### config.mk
export PLATFORM = asap7
export DESIGN_NAME = llc_cmd_arbiter
export DESIGN_NICKNAME = d
export VERILOG_FILES = /design/src/rtl/llc_cmd_arbiter.sv
export SDC_FILE = /design/constraint.sdc
export NUM_CORES = 1
export LEC_CHECK = 0
export BUFFER_PORTS_ARGS = -buffer_cell BUFx2_ASAP7_75t_R
export CAP_MARGIN = 20
export CORE_MARGIN = 1.2
export CORE_UTILIZATION = 59
export CORNER = BC
export DETAILED_ROUTE_END_ITERATION = 8
export MAX_ROUTING_LAYER = M5
export PLACE_DENSITY = 0.88
export REMOVE_ABC_BUFFERS = 1
export SETUP_SLACK_MARGIN = 30.0
export SLEW_MARGIN = 20
export SYNTH_ARGS = -nofsm -noshare
export SYNTH_HDL_FRONTEND = slang
export SYNTH_SLANG_ARGS = --single-unit
### constraint.sdc
# times in ps, capacitances in fF
create_clock -name clk -period 290 [get_ports clk]
set_input_delay 58 -clock clk [delete_from_list [all_inputs] [get_ports clk]]
set_output_delay 58 -clock clk [all_outputs]
set_load 10 [all_outputs]
### src/rtl/llc_cmd_arbiter.sv
// Command sequencer in front of the LLC: CPU holding register plus snoop FIFO,
// snoop-priority arbitration with a CPU anti-starvation streak limit.
// Optional grant/drop counters are enabled by defining LLC_ARB_STATS_EN.
module llc_cmd_arbiter #(
    parameter int CMDSIZE       = 4,
    parameter int ADDR_BITS     = 32,
    parameter int SNP_DEPTH     = 4,
    parameter int MAX_SNP_BURST = 3
) (
    input  logic                 clk,
    input  logic                 rst_n,
    input  logic                 cpu_valid,
    output logic                 cpu_ready,
    input  logic [CMDSIZE-1:0]   cpu_cmd,
    input  logic [ADDR_BITS-1:0] cpu_addr,
    input  logic                 snp_valid,
    output logic                 snp_ready,
    input  logic [CMDSIZE-1:0]   snp_cmd,
    input  logic [ADDR_BITS-1:0] snp_addr,
    output logic [CMDSIZE-1:0]   llc_command,
    output logic [ADDR_BITS-1:0] llc_address,
    output logic                 llc_eof,
    input  logic                 llc_done,
    output logic                 grant_src,
    output logic                 busy,
    output logic                 snp_full,
`ifdef LLC_ARB_STATS_EN
    output logic [31:0]          cpu_grants,
    output logic [31:0]          snp_grants,
    output logic [31:0]          drop_count,
`endif
    output logic                 cmd_err
);

    localparam int PTR_W  = $clog2(SNP_DEPTH);
    localparam int CNT_W  = $clog2(SNP_DEPTH + 1);
    localparam int STRK_W = $clog2(MAX_SNP_BURST + 1);
    localparam int ENT_W  = CMDSIZE + ADDR_BITS;

    typedef enum logic [1:0] {S_IDLE, S_ISSUE, S_WAIT} state_t;

    function automatic logic cpu_legal(input logic [CMDSIZE-1:0] c);
        return (c == CMDSIZE'(0)) || (c == CMDSIZE'(1)) || (c == CMDSIZE'(2)) ||
               (c == CMDSIZE'(8)) || (c == CMDSIZE'(9));
    endfunction

    function automatic logic snp_legal(input logic [CMDSIZE-1:0] c);
        return (c == CMDSIZE'(3)) || (c == CMDSIZE'(4)) || (c == CMDSIZE'(5)) ||
               (c == CMDSIZE'(6));
    endfunction

    state_t                state_q, state_d;
    logic [CMDSIZE-1:0]    cmd_q, cmd_d;
    logic [ADDR_BITS-1:0]  addr_q, addr_d;
    logic                  src_q, src_d;
    logic [STRK_W-1:0]     streak_q, streak_d;
    logic                  cpu_vld_q, cpu_vld_d;
    logic [CMDSIZE-1:0]    cpu_cmd_q, cpu_cmd_d;
    logic [ADDR_BITS-1:0]  cpu_addr_q, cpu_addr_d;
    logic [PTR_W-1:0]      wr_ptr_q, wr_ptr_d, rd_ptr_q, rd_ptr_d;
    logic [CNT_W-1:0]      count_q, count_d;
    logic                  err_q, err_d;
    logic [ENT_W-1:0]      fifo_mem_q [SNP_DEPTH];

    logic cpu_acc, snp_acc, cpu_drop, snp_drop, snp_push, snp_pop;
    logic fifo_empty, cpu_is_clear, grant_cpu, grant_snp;

    assign snp_full   = (count_q == CNT_W'(SNP_DEPTH));
    assign snp_ready  = !snp_full;
    assign cpu_ready  = !cpu_vld_q;
    assign fifo_empty = (count_q == '0);

    assign cpu_acc  = cpu_valid && cpu_ready;
    assign snp_acc  = snp_valid && snp_ready;
    assign cpu_drop = cpu_acc && !cpu_legal(cpu_cmd);
    assign snp_drop = snp_acc && !snp_legal(snp_cmd);
    assign snp_push = snp_acc && !snp_drop;

    // Clear/print (8, 9) must wait for a drained FIFO; the streak cannot force them.
    assign cpu_is_clear = (cpu_cmd_q == CMDSIZE'(8)) || (cpu_cmd_q == CMDSIZE'(9));
    assign grant_cpu = (state_q == S_IDLE) && cpu_vld_q &&
                       (fifo_empty || (!cpu_is_clear && streak_q == STRK_W'(MAX_SNP_BURST)));
    assign grant_snp = (state_q == S_IDLE) && !fifo_empty && !grant_cpu;
    assign snp_pop   = grant_snp;

    always_comb begin
        // NOTE: every comb output gets a default first so no path can infer a latch.
        state_d    = state_q;
        cmd_d      = cmd_q;
        addr_d     = addr_q;
        src_d      = src_q;
        streak_d   = cpu_vld_q ? streak_q : '0;
        cpu_vld_d  = cpu_vld_q;
        cpu_cmd_d  = cpu_cmd_q;
        cpu_addr_d = cpu_addr_q;
        wr_ptr_d   = snp_push ? wr_ptr_q + PTR_W'(1) : wr_ptr_q;
        rd_ptr_d   = snp_pop  ? rd_ptr_q + PTR_W'(1) : rd_ptr_q;
        count_d    = count_q + CNT_W'(snp_push) - CNT_W'(snp_pop);
        err_d      = cpu_drop || snp_drop;

        if (cpu_acc && !cpu_drop) begin
            cpu_vld_d  = 1'b1;
            cpu_cmd_d  = cpu_cmd;
            cpu_addr_d = cpu_addr;
        end

        case (state_q)
            S_IDLE: begin
                if (grant_cpu) begin
                    state_d   = S_ISSUE;
                    cmd_d     = cpu_cmd_q;
                    addr_d    = cpu_addr_q;
                    src_d     = 1'b0;
                    cpu_vld_d = 1'b0;
                    streak_d  = '0;
                end else if (grant_snp) begin
                    state_d = S_ISSUE;
                    {cmd_d, addr_d} = fifo_mem_q[rd_ptr_q];
                    src_d   = 1'b1;
                    if (cpu_vld_q && streak_q != STRK_W'(MAX_SNP_BURST))
                        streak_d = streak_q + STRK_W'(1);
                end
            end
            S_ISSUE: state_d = S_WAIT;
            S_WAIT:  if (llc_done) state_d = S_IDLE;
            default: state_d = S_IDLE;
        endcase
    end

    // NOTE: state uses non-blocking assignments so every flop samples pre-edge values.
    always_ff @(posedge clk or negedge rst_n) begin
        if (!rst_n) begin
            state_q    <= S_IDLE;
            cmd_q      <= '0;
            addr_q     <= '0;
            src_q      <= 1'b0;
            streak_q   <= '0;
            cpu_vld_q  <= 1'b0;
            cpu_cmd_q  <= '0;
            cpu_addr_q <= '0;
            wr_ptr_q   <= '0;
            rd_ptr_q   <= '0;
            count_q    <= '0;
            err_q      <= 1'b0;
        end else begin
            state_q    <= state_d;
            cmd_q      <= cmd_d;
            addr_q     <= addr_d;
            src_q      <= src_d;
            streak_q   <= streak_d;
            cpu_vld_q  <= cpu_vld_d;
            cpu_cmd_q  <= cpu_cmd_d;
            cpu_addr_q <= cpu_addr_d;
            wr_ptr_q   <= wr_ptr_d;
            rd_ptr_q   <= rd_ptr_d;
            count_q    <= count_d;
            err_q      <= err_d;
        end
    end

    // NOTE: FIFO storage is not reset; the count and pointers alone define validity.
    always_ff @(posedge clk) begin
        if (snp_push) fifo_mem_q[wr_ptr_q] <= {snp_cmd, snp_addr};
    end

`ifdef LLC_ARB_STATS_EN
    logic [31:0] cpu_grants_q, cpu_grants_d, snp_grants_q, snp_grants_d;
    logic [31:0] drop_count_q, drop_count_d;

    always_comb begin
        cpu_grants_d = cpu_grants_q + 32'(grant_cpu);
        snp_grants_d = snp_grants_q + 32'(grant_snp);
        drop_count_d = drop_count_q + 32'(cpu_drop) + 32'(snp_drop);
    end

    always_ff @(posedge clk or negedge rst_n) begin
        if (!rst_n) begin
            cpu_grants_q <= '0;
            snp_grants_q <= '0;
            drop_count_q <= '0;
        end else begin
            cpu_grants_q <= cpu_grants_d;
            snp_grants_q <= snp_grants_d;
            drop_count_q <= drop_count_d;
        end
    end

    assign cpu_grants = cpu_grants_q;
    assign snp_grants = snp_grants_q;
    assign drop_count = drop_count_q;
`endif

    assign llc_command = cmd_q;
    assign llc_address = addr_q;
    assign grant_src   = src_q;
    assign llc_eof     = (state_q == S_ISSUE);
    assign busy        = (state_q != S_IDLE);
    assign cmd_err     = err_q;

endmodule

==> results.cfg, run 1 <==
[status]
status = completed

[power_and_ir_drop]
p_sw_mw = 2.35
p_seq_share_pct = 40.1
p_per_area_mw_per_mm2 = 38700
internal_power_mw = 4.40
finalPower_mw = 6.75
peakVddDrop_mv = 18.5
combPwrFrac_pct = 45.3
swShare_pct = 34.8
power_frac_clock_pct = 14.7
leakage_nw = 98.4

[synth]
synth_cell_types = 29
synthCells = 1089
synth-warning-count = 1
synth-seq-cells = 230
avgSynthCellArea_um2 = 0.138
synth_area_um2 = 151
synth.yosys.seq_area_share_pct = 49.5
synth_top_area_share_pct = 27.9
synth_area_leaders = DFFHQNx1, DFFASRHQNx1, NAND2x1, OA211x2, OA21x2
yosys.area.top_type = DFFHQNx1

[sta]
hold_viol = 0
period_needed_ps = 276
setup_tns_ps = 0
finalCritPeriodShare_pct = 95.1
setup-violations-final = 0
rsz0062_at_grt = no
slew_violations = 0
tightest_slew_ps = 253
fmax_mhz = 3630
hold_slack_ps = 3.87
finClkSkew_ps = 5.53
slew_headroom_pct = 20.9

[detailed_routing]
drt_wl_total_mm = 2.81
detail_route.drc_violations = 0
routedLengthm2_mm = 1.09
avgRoutedWirePerCell_um = 1.92
vias = 10100
routed_via_density = 6.89
firstDrtPassIters = 3
wl_m3_mm = 1.36
drtIter0Drc = 300
final_antenna_net_count = 0
wl_m4_um = 254

[worst_setup_path]
path_delay_family = compound AO/OA/AOI/OAI gates
cpPeakStageDelay_ps = 53
cp_slowest_cell = DFFASRHQNx1
cp-start-kind = flip-flop
path_common_cell = OA211x2
cp.arrival_ps = 340
worstSetupPathType = flip-flop to flip-flop
path_buf_inv = 1
cp-endpoint = llc_address[7]
worstPathRequired_ps = 355
rr_worst_depth = 4
path_cells = BUFx24, OA211x2, OR4x1, OA211x2
path_max_fanout = 86
cp.depth = 4
r2r_end = llc_address[7]
reg2reg_slack_ps = 14
crit_path_start = rd_ptr_q[0]
reg2reg_from = rd_ptr_q[0]
endpoint_kind = flip-flop

[clock_network]
cts_setup_buffers = 0
numCtsBuffers = 26
htree_levels = 1
clockBufferDepth = 3
cts_tree = done
clk_pin_slew_worst_paths_ps = 12
cts_root_buf = BUFx4
insertion_delay_ps = 73
cts.sinks = 230

[floorplan]
core-area_um2 = 249
die_h_um = 18.4
die_w_um = 18.4
rows = 58
die_area_um2 = 338
ios = 120
initial_utilization_pct = 60.4

[placed_design]
gp_congestion = 0.577
port_buffers = 119
place_area_um2 = 163
dpl.hpwl_mm = 1.79

[final_layout]
fin_area_um2 = 175
post-route-util_pct = 70.0
num-nets-final = 1409
drive_above_1_share_pct = 36.4
area_growth_syn_to_layout_pct = 16.0
antenna_cells = 0

[global_route]
overflow = 0
grt_max_degree = 87
grt_pass1_vias = 9398
grt_pass1_wl_mm = 4.53
grtUsageTotal_pct = 12.8

[worst_hold_path]
hp-class = input pin to flip-flop

[flow_run]
max-cap-violations = 0
[kinds of logic after synthesis]
group | after synthesis | synth area share, %
adders and majority gates | 1 | 0.136
other | 1 | 0.0290
DFF | 230 | 49.5
and+or+nand+nor | 353 | 21.1
buffers and inverters | 200 | 7.88
AOI/OAI and AO/OA | 295 | 20.4
xor gates and xnor gates | 9 | 0.959
[stage by stage]
| stage | worst slack, ps | std cells |
|---|---|---|
| 2_1_floorplan | -179 | 1098 |
| 3_3_place_gp | 22.4 | 1358 |
| 3_5_place_dp | 20.0 | 1358 |
| 4_1_cts | 36.1 | 1442 |
| 5_1_grt | 30.1 | 1466 |
| 6_report | 14.2 | 1466 |
[final cells by class]
class | instances | area [µm²]
tie cells | 86 | 3.76
flip-flops and latches | 230 | 74.6
well taps | 116 | 3.38
inverters | 124 | 5.44
clock inverters | 2 | 0.0875
fillers | 1197 | 74.9
clock buffers | 45 | 6.68
repair buffers | 205 | 16.5
multi-input cells | 658 | 64.2
[Yosys cell counts, drive strengths merged]
master / instances
AND2: 6
AND3: 3
AND5: 1
AO21: 75
AO32: 1
AOI21: 1
BUF: 76
DFFASRHQN: 86
DFFHQN: 144
FA: 1
INV: 124
NAND2: 219
NOR2: 79
OA21: 106
OA211: 109
OAI21: 3
OR2: 4
OR3: 2
OR4: 36
OR5: 3
TIEHI: 1
XNOR2: 5
XOR2: 4
[worst min-delay path by stage]
stage	from	end	slack (ps)	depth (start not counted)
CTS	snp_addr[18]	fifo_mem_q[0][18]	0.05	2
global placement	fifo_mem_q[0][35]	fifo_mem_q[0][35]	37	1
global route	snp_addr[9]	fifo_mem_q[0][9]	0.1	2
finish	snp_addr[9]	fifo_mem_q[0][9]	4	2
detailed placement	fifo_mem_q[0][35]	fifo_mem_q[0][35]	37	1
floorplan	fifo_mem_q[0][35]	fifo_mem_q[0][35]	36	1
[worst register-to-register path, stage by stage, from the launching register on]
cell and delay, ps:
DFFASRHQNx1 53, BUFx24 30, OA211x2 131, OR4x1 27, OA211x2 28
[repair_timing]
action	in CTS	in global routing
hold endpoints to repair	53	69
endpoints found under the setup margin	0	1
hold buffers	37	24
resized for setup	0	1
[power by group through the flow]
| stage | Clock, mW | Combinational [mW] | Sequential, mW |
|---|---|---|---|
| after detailed placement | 0 | 3.01 | 2.74 |
| final | 0.991 | 3.05 | 2.70 |
| after global routing | 1.03 | 3.18 | 2.74 |
| after CTS | 0.995 | 3.03 | 2.70 |
| after global placement | 0 | 2.98 | 2.73 |
| after floorplan | 0 | 2.50 | 2.79 |
[registers in the layout, indices dropped and copies added (netlist names)]
register,count
llc_command,4
fifo_mem_q,144
grant_src,1
cpu_addr_q,32
count_q,3
cpu_vld_q,1
rd_ptr_q,2
llc_address,32
wr_ptr_q,2
streak_q,2
cpu_cmd_q,4
cmd_err,1
state_q,2
[cell usage in the layout (no fill, tap or decap), types with 2 or more instances in the layout]
cell and n:
AND2x2 6, AND3x1 3, AO21x1 75, BUFx12 2
BUFx2 189, BUFx24 2, BUFx3 11, BUFx4 6
BUFx4f 2, BUFx6f 14, BUFx8 24, DFFASRHQNx1 86
DFFHQNx1 144, INVx1 125, NAND2x1 218, NOR2x1 78
OA211x2 109, OA21x2 106, OAI21x1 3, OR2x2 4
OR3x1 2, OR4x1 36, OR5x2 3, TIEHIx1 86
XNOR2x2 5, XOR2x2 4
[routing by layer]
layer	vias up	global-route usage, %	part of all wire, %
M6	0	-	0
M5	0	2.89	3.8
M7	-	-	0
M2	5496	23.2	39
M3	531	19.6	48
M1	3974	-	-
M4	93	2.65	9.0
Note: power is estimated with default switching activity, not from simulation.
==> run 2: changes to the inputs <==
- clock period: 290 -> 310 ps (I/O delays scaled with it)
==> results.cfg, run 2 (synthesis gave the netlist of run 1 again) <==
[global_route]
grt_pass1_wl_mm = 4.48
grt_max_degree = 72
grt_pass1_vias = 9190
overflow = 0
grtUsageTotal_pct = 12.7

[placed_design]
dp_cells = 1364
port_buffers = 119
place_area_um2 = 164
gp_congestion = 0.577
place_ws_ps = 36.1
dpl.hpwl_mm = 1.81

[power_and_ir_drop]
finalPower_mw = 6.25
peakVddDrop_mv = 15.2
leakage_nw = 96.4
p_per_area_mw_per_mm2 = 36300

[clock_network]
cts_setup_buffers = 0
cts_root_buf = BUFx4
numCtsBuffers = 26
clk_pin_slew_worst_paths_ps = 13
cts.sinks = 230
cts_tree = done
clockBufferDepth = 3
htree_levels = 1
insertion_delay_ps = 72

[detailed_routing]
avgRoutedWirePerCell_um = 1.92
routed.top_layer = M5
wl_m3_mm = 1.33
vias = 9897
detail_route.drc_violations = 0
firstDrtPassIters = 4
final_antenna_net_count = 0
drt_wl_total_mm = 2.78
wl_m4_um = 281
routed_via_density = 6.85
drtIter0Drc = 250
routedLengthm2_mm = 1.06

[sta]
fmax_mhz = 3880
slew_headroom_pct = 41.0
hold_viol = 0
tightest_slew_ps = 189
finClkSkew_ps = 5.55
rsz0062_at_grt = no
period_needed_ps = 258
fin_ws_ps = 52.0
finalCritPeriodShare_pct = 83.2
setup-violations-final = 0
slew_violations = 0

[worst_hold_path]
hp-class = input pin to flip-flop

[flow_run]
max-cap-violations = 0

[final_layout]
area_growth_syn_to_layout_pct = 14.5
largest_reg_flops = 144
final_cell_mix = NAND2x1, BUFx2, DFFHQNx1, INVx1, OA211x2
regMostFlops = fifo_mem_q
post-route-util_pct = 69.1
final_common_cell = NAND2x1
antenna_cells = 0
num-nets-final = 1387
fin_area_um2 = 172
instances_no_fill = 1445
drive_above_1_share_pct = 35.4

[floorplan]
die_area_um2 = 338
core-area_um2 = 249
rows = 58
ios = 120
die_w_um = 18.4
die_h_um = 18.4
initial_utilization_pct = 60.4

[worst_setup_path]
cp-start-kind = flip-flop
path_max_fanout = 4
worstSetupPathType = flip-flop to primary output
endpoint_kind = primary output
cp.arrival_ps = 196
worstPathRequired_ps = 248

[status]
status = completed
run 2: changes by cell type in the layout (fill, tap and decap cells not counted), sizes merged:
cell and delta:
BUF -20, INV -1
run 2: power breakdown:
| group | leakage [nW] | total [mW] | internal (mW) | switching, mW |
|---|---|---|---|---|
| combinational | 60.3 | 2.84 | 1.47 | 1.37 |
| sequential | 31.0 | 2.54 | 2.10 | 0.441 |
| clock | 5.12 | 0.872 | 0.486 | 0.386 |
| total | 96.4 | 6.25 | 4.06 | 2.20 |
run 2: metrics by stage:
stage                     setup TNS [ps]  hold slack, ps
final                                  0            4.17
after global placement                 0            37.6
after detailed placement               0            38.6
after global routing                   0          0.0501
after floorplan                    -9749            36.5
after CTS                              0          0.0164
run 2: critical path, cell delays in order (launching register included):
cell and delay, ps:
DFFASRHQNx1 52, NAND2x1 23, NOR2x1 13, INVx1 8, BUFx2 26
run 2: path summary, 6_finish.rpt:
check	startpoint	to	slack [ps]	cells after the start
min reg2reg	fifo_mem_q[0][35]	fifo_mem_q[0][35]	40	1
min in group asynchronous	rst_n	cpu_addr_q[4]	10	1
min	cpu_cmd[0]	cpu_cmd_q[0]	4	2
max reg2reg	count_q[0]	fifo_mem_q[0][27]	56	6
max	count_q[0]	snp_ready	52	4
max in group asynchronous	rst_n	llc_address[19]	217	2
run 2: area by class of cell:
cell class	count	area [µm²]
clock buffers	47	6.30
flip-flops and latches	230	74.6
clock inverters	1	0.0437
fillers	1191	77.1
tie cells	86	3.76
repair buffers	183	14.7
well taps	116	3.38
inverters	124	5.44
multi-input cells	658	64.2
run 2: per-layer routing:
layer	vias to the layer above	GRT usage, %
M4	82	2.76
M2	5358	23.0
M7	-	-
M5	0	2.64
M1	3931	-
M3	526	19.5
M6	0	-
run 2: what timing repair did:
| item | 4_1_cts | 5_1_grt |
|---|---|---|
| endpoints found under the setup margin | 0 | 0 |
| endpoints found under the hold margin | 14 | 19 |
| hold buffers | 14 | 19 |
| gates resized for setup | 0 | 0 |
==> run 3: changes to the inputs <==
- CORE_UTILIZATION: 59 -> 54
- PLACE_DENSITY: 0.88 -> 0.86
- clock period: 310 -> 235 ps (I/O delays scaled with it)
==> results.cfg, run 3 (synthesis gave the netlist of run 1 again) <==
[floorplan]
rows = 61
ios = 120
initial_utilization_pct = 55.0
die_w_um = 19.1
die_h_um = 19.1
core-area_um2 = 274
die_area_um2 = 365

[sta]
hold_viol = 0
setup_tns_ps = -14.8
fin_ws_ps = -3.38
period_needed_ps = 238
fmax_mhz = 4200
hold_slack_ps = 2.42
setup-violations-final = 9
slew_violations = 0
rsz0062_at_grt = yes
finClkSkew_ps = 5.73
finalCritPeriodShare_pct = 101
slew_headroom_pct = 59.9
tightest_slew_ps = 128

[global_route]
grt_pass1_vias = 10200
overflow = 0
grt_pass1_wl_mm = 5.16
grtUsageTotal_pct = 14.0
grt_max_degree = 85

[placed_design]
place_area_um2 = 167
place_ws_ps = -10.0
dp_cells = 1397
dpl.hpwl_mm = 1.94
port_buffers = 119
gp_congestion = 0.585

[power_and_ir_drop]
power_frac_clock_pct = 14.4
p_sw_mw = 3.25
internal_power_mw = 5.87
finalPower_mw = 9.12
peakVddDrop_mv = 22.9
combPwrFrac_pct = 47.8
p_per_area_mw_per_mm2 = 45400
swShare_pct = 35.7
p_seq_share_pct = 37.8
leakage_nw = 136

[clock_network]
htree_levels = 1
insertion_delay_ps = 75
clk_pin_slew_worst_paths_ps = 14
cts_root_buf = BUFx4
cts_tree = done
numCtsBuffers = 27
clockBufferDepth = 3
cts.sinks = 230

[final_layout]
area_growth_syn_to_layout_pct = 33.2
final_common_cell = BUFx2
largest_reg_flops = 144
num-nets-final = 1563
drive_above_1_share_pct = 49.5
final-seq-area_um2 = 74.6
fillCellCount = 1038
antenna_cells = 0
fin_area_um2 = 201
instances_no_fill = 1628
post-route-util_pct = 73.2
final_cell_mix = BUFx2, DFFHQNx1, NAND2x1, INVx1, OA211x2
multi_input_area_um2 = 70.0
regMostFlops = fifo_mem_q

[detailed_routing]
final_antenna_net_count = 0
wl_m4_um = 451
drtIter0Drc = 215
routed_via_density = 7.03
firstDrtPassIters = 4
wl_m3_mm = 1.92
avgRoutedWirePerCell_um = 2.27
routed.top_layer = M5
detail_route.drc_violations = 0
vias = 11500
routedLengthm2_mm = 1.21
drt_wl_total_mm = 3.69

[worst_setup_path]
cp.arrival_ps = 300
path_buf_inv = 1
cp_slowest_cell = DFFASRHQNx1
path_max_fanout = 3
cp-start-kind = flip-flop
worstPathRequired_ps = 297
endpoint_kind = flip-flop
path_delay_family = XOR/XNOR gates
rr_worst_depth = 9
cpPeakStageDelay_ps = 45
worstSetupPathType = flip-flop to flip-flop
path_cells = BUFx3, AND3x1, OR2x2, AO21x2, XOR2x2, OR2x2, FAx1, XNOR2x2, XNOR2x2
cp.depth = 9

[flow_run]
max-cap-violations = 0

[worst_hold_path]
min_path_cells = 3
hp-class = input pin to flip-flop

[status]
status = finished with violations
violations = setup timing
==> run 3: layout make-up <==
type,instances,area share (%)
Sequential cell,230,37.2
Multi-Input combinational cell,658,34.9
Timing Repair Buffer,358,17.9
Clock buffer,46,3.55
Inverter,124,2.72
Tie cell,86,1.87
Tap cell,122,1.77
Clock inverter,4,0.131
==> run 3: worst min-delay path: stages <==
cell	delay, ps
BUFx2	11
BUFx2	14
AO32x1	16
==> run 3: final timing paths <==
check	end	slack (ps)	start
max reg2reg	count_q[2]	-3	count_q[1]
max	count_q[2]	-3	count_q[1]
min in group asynchronous	cpu_addr_q[12]	4	rst_n
max in group asynchronous	state_q[1]	158	rst_n
min	cmd_err	2	cpu_valid
min reg2reg	fifo_mem_q[0][35]	39	fifo_mem_q[0][35]
==> run 3: power groups by stage <==
stage | clock, mW | combinational (mW) | sequential [mW]
final | 1.32 | 4.36 | 3.44
after global routing | 1.36 | 4.49 | 3.48
after CTS | 1.31 | 4.04 | 3.37
after detailed placement | 0 | 3.82 | 3.36
after global placement | 0 | 3.78 | 3.35
after floorplan | 0 | 3.04 | 3.42
==> run 3: timing repair <==
| action | CTS | global route |
|---|---|---|
| hold endpoints to repair | 192 | 7 |
| hold buffers | 108 | 6 |
| gates cloned | 17 | 12 |
| setup endpoints to repair | 80 | 150 |
| pin swaps | 5 | 34 |
| setup buffers | 16 | 22 |
| resized for setup | 105 | 136 |
==> run 3: layer usage <==
| metal | vias to the layer above | track usage, % |
|---|---|---|
| M7 | - | - |
| M6 | 0 | - |
| M5 | 0 | 1.99 |
| M4 | 121 | 2.06 |
| M3 | 840 | 23.2 |
| M2 | 6205 | 24.7 |
| M1 | 4284 | - |
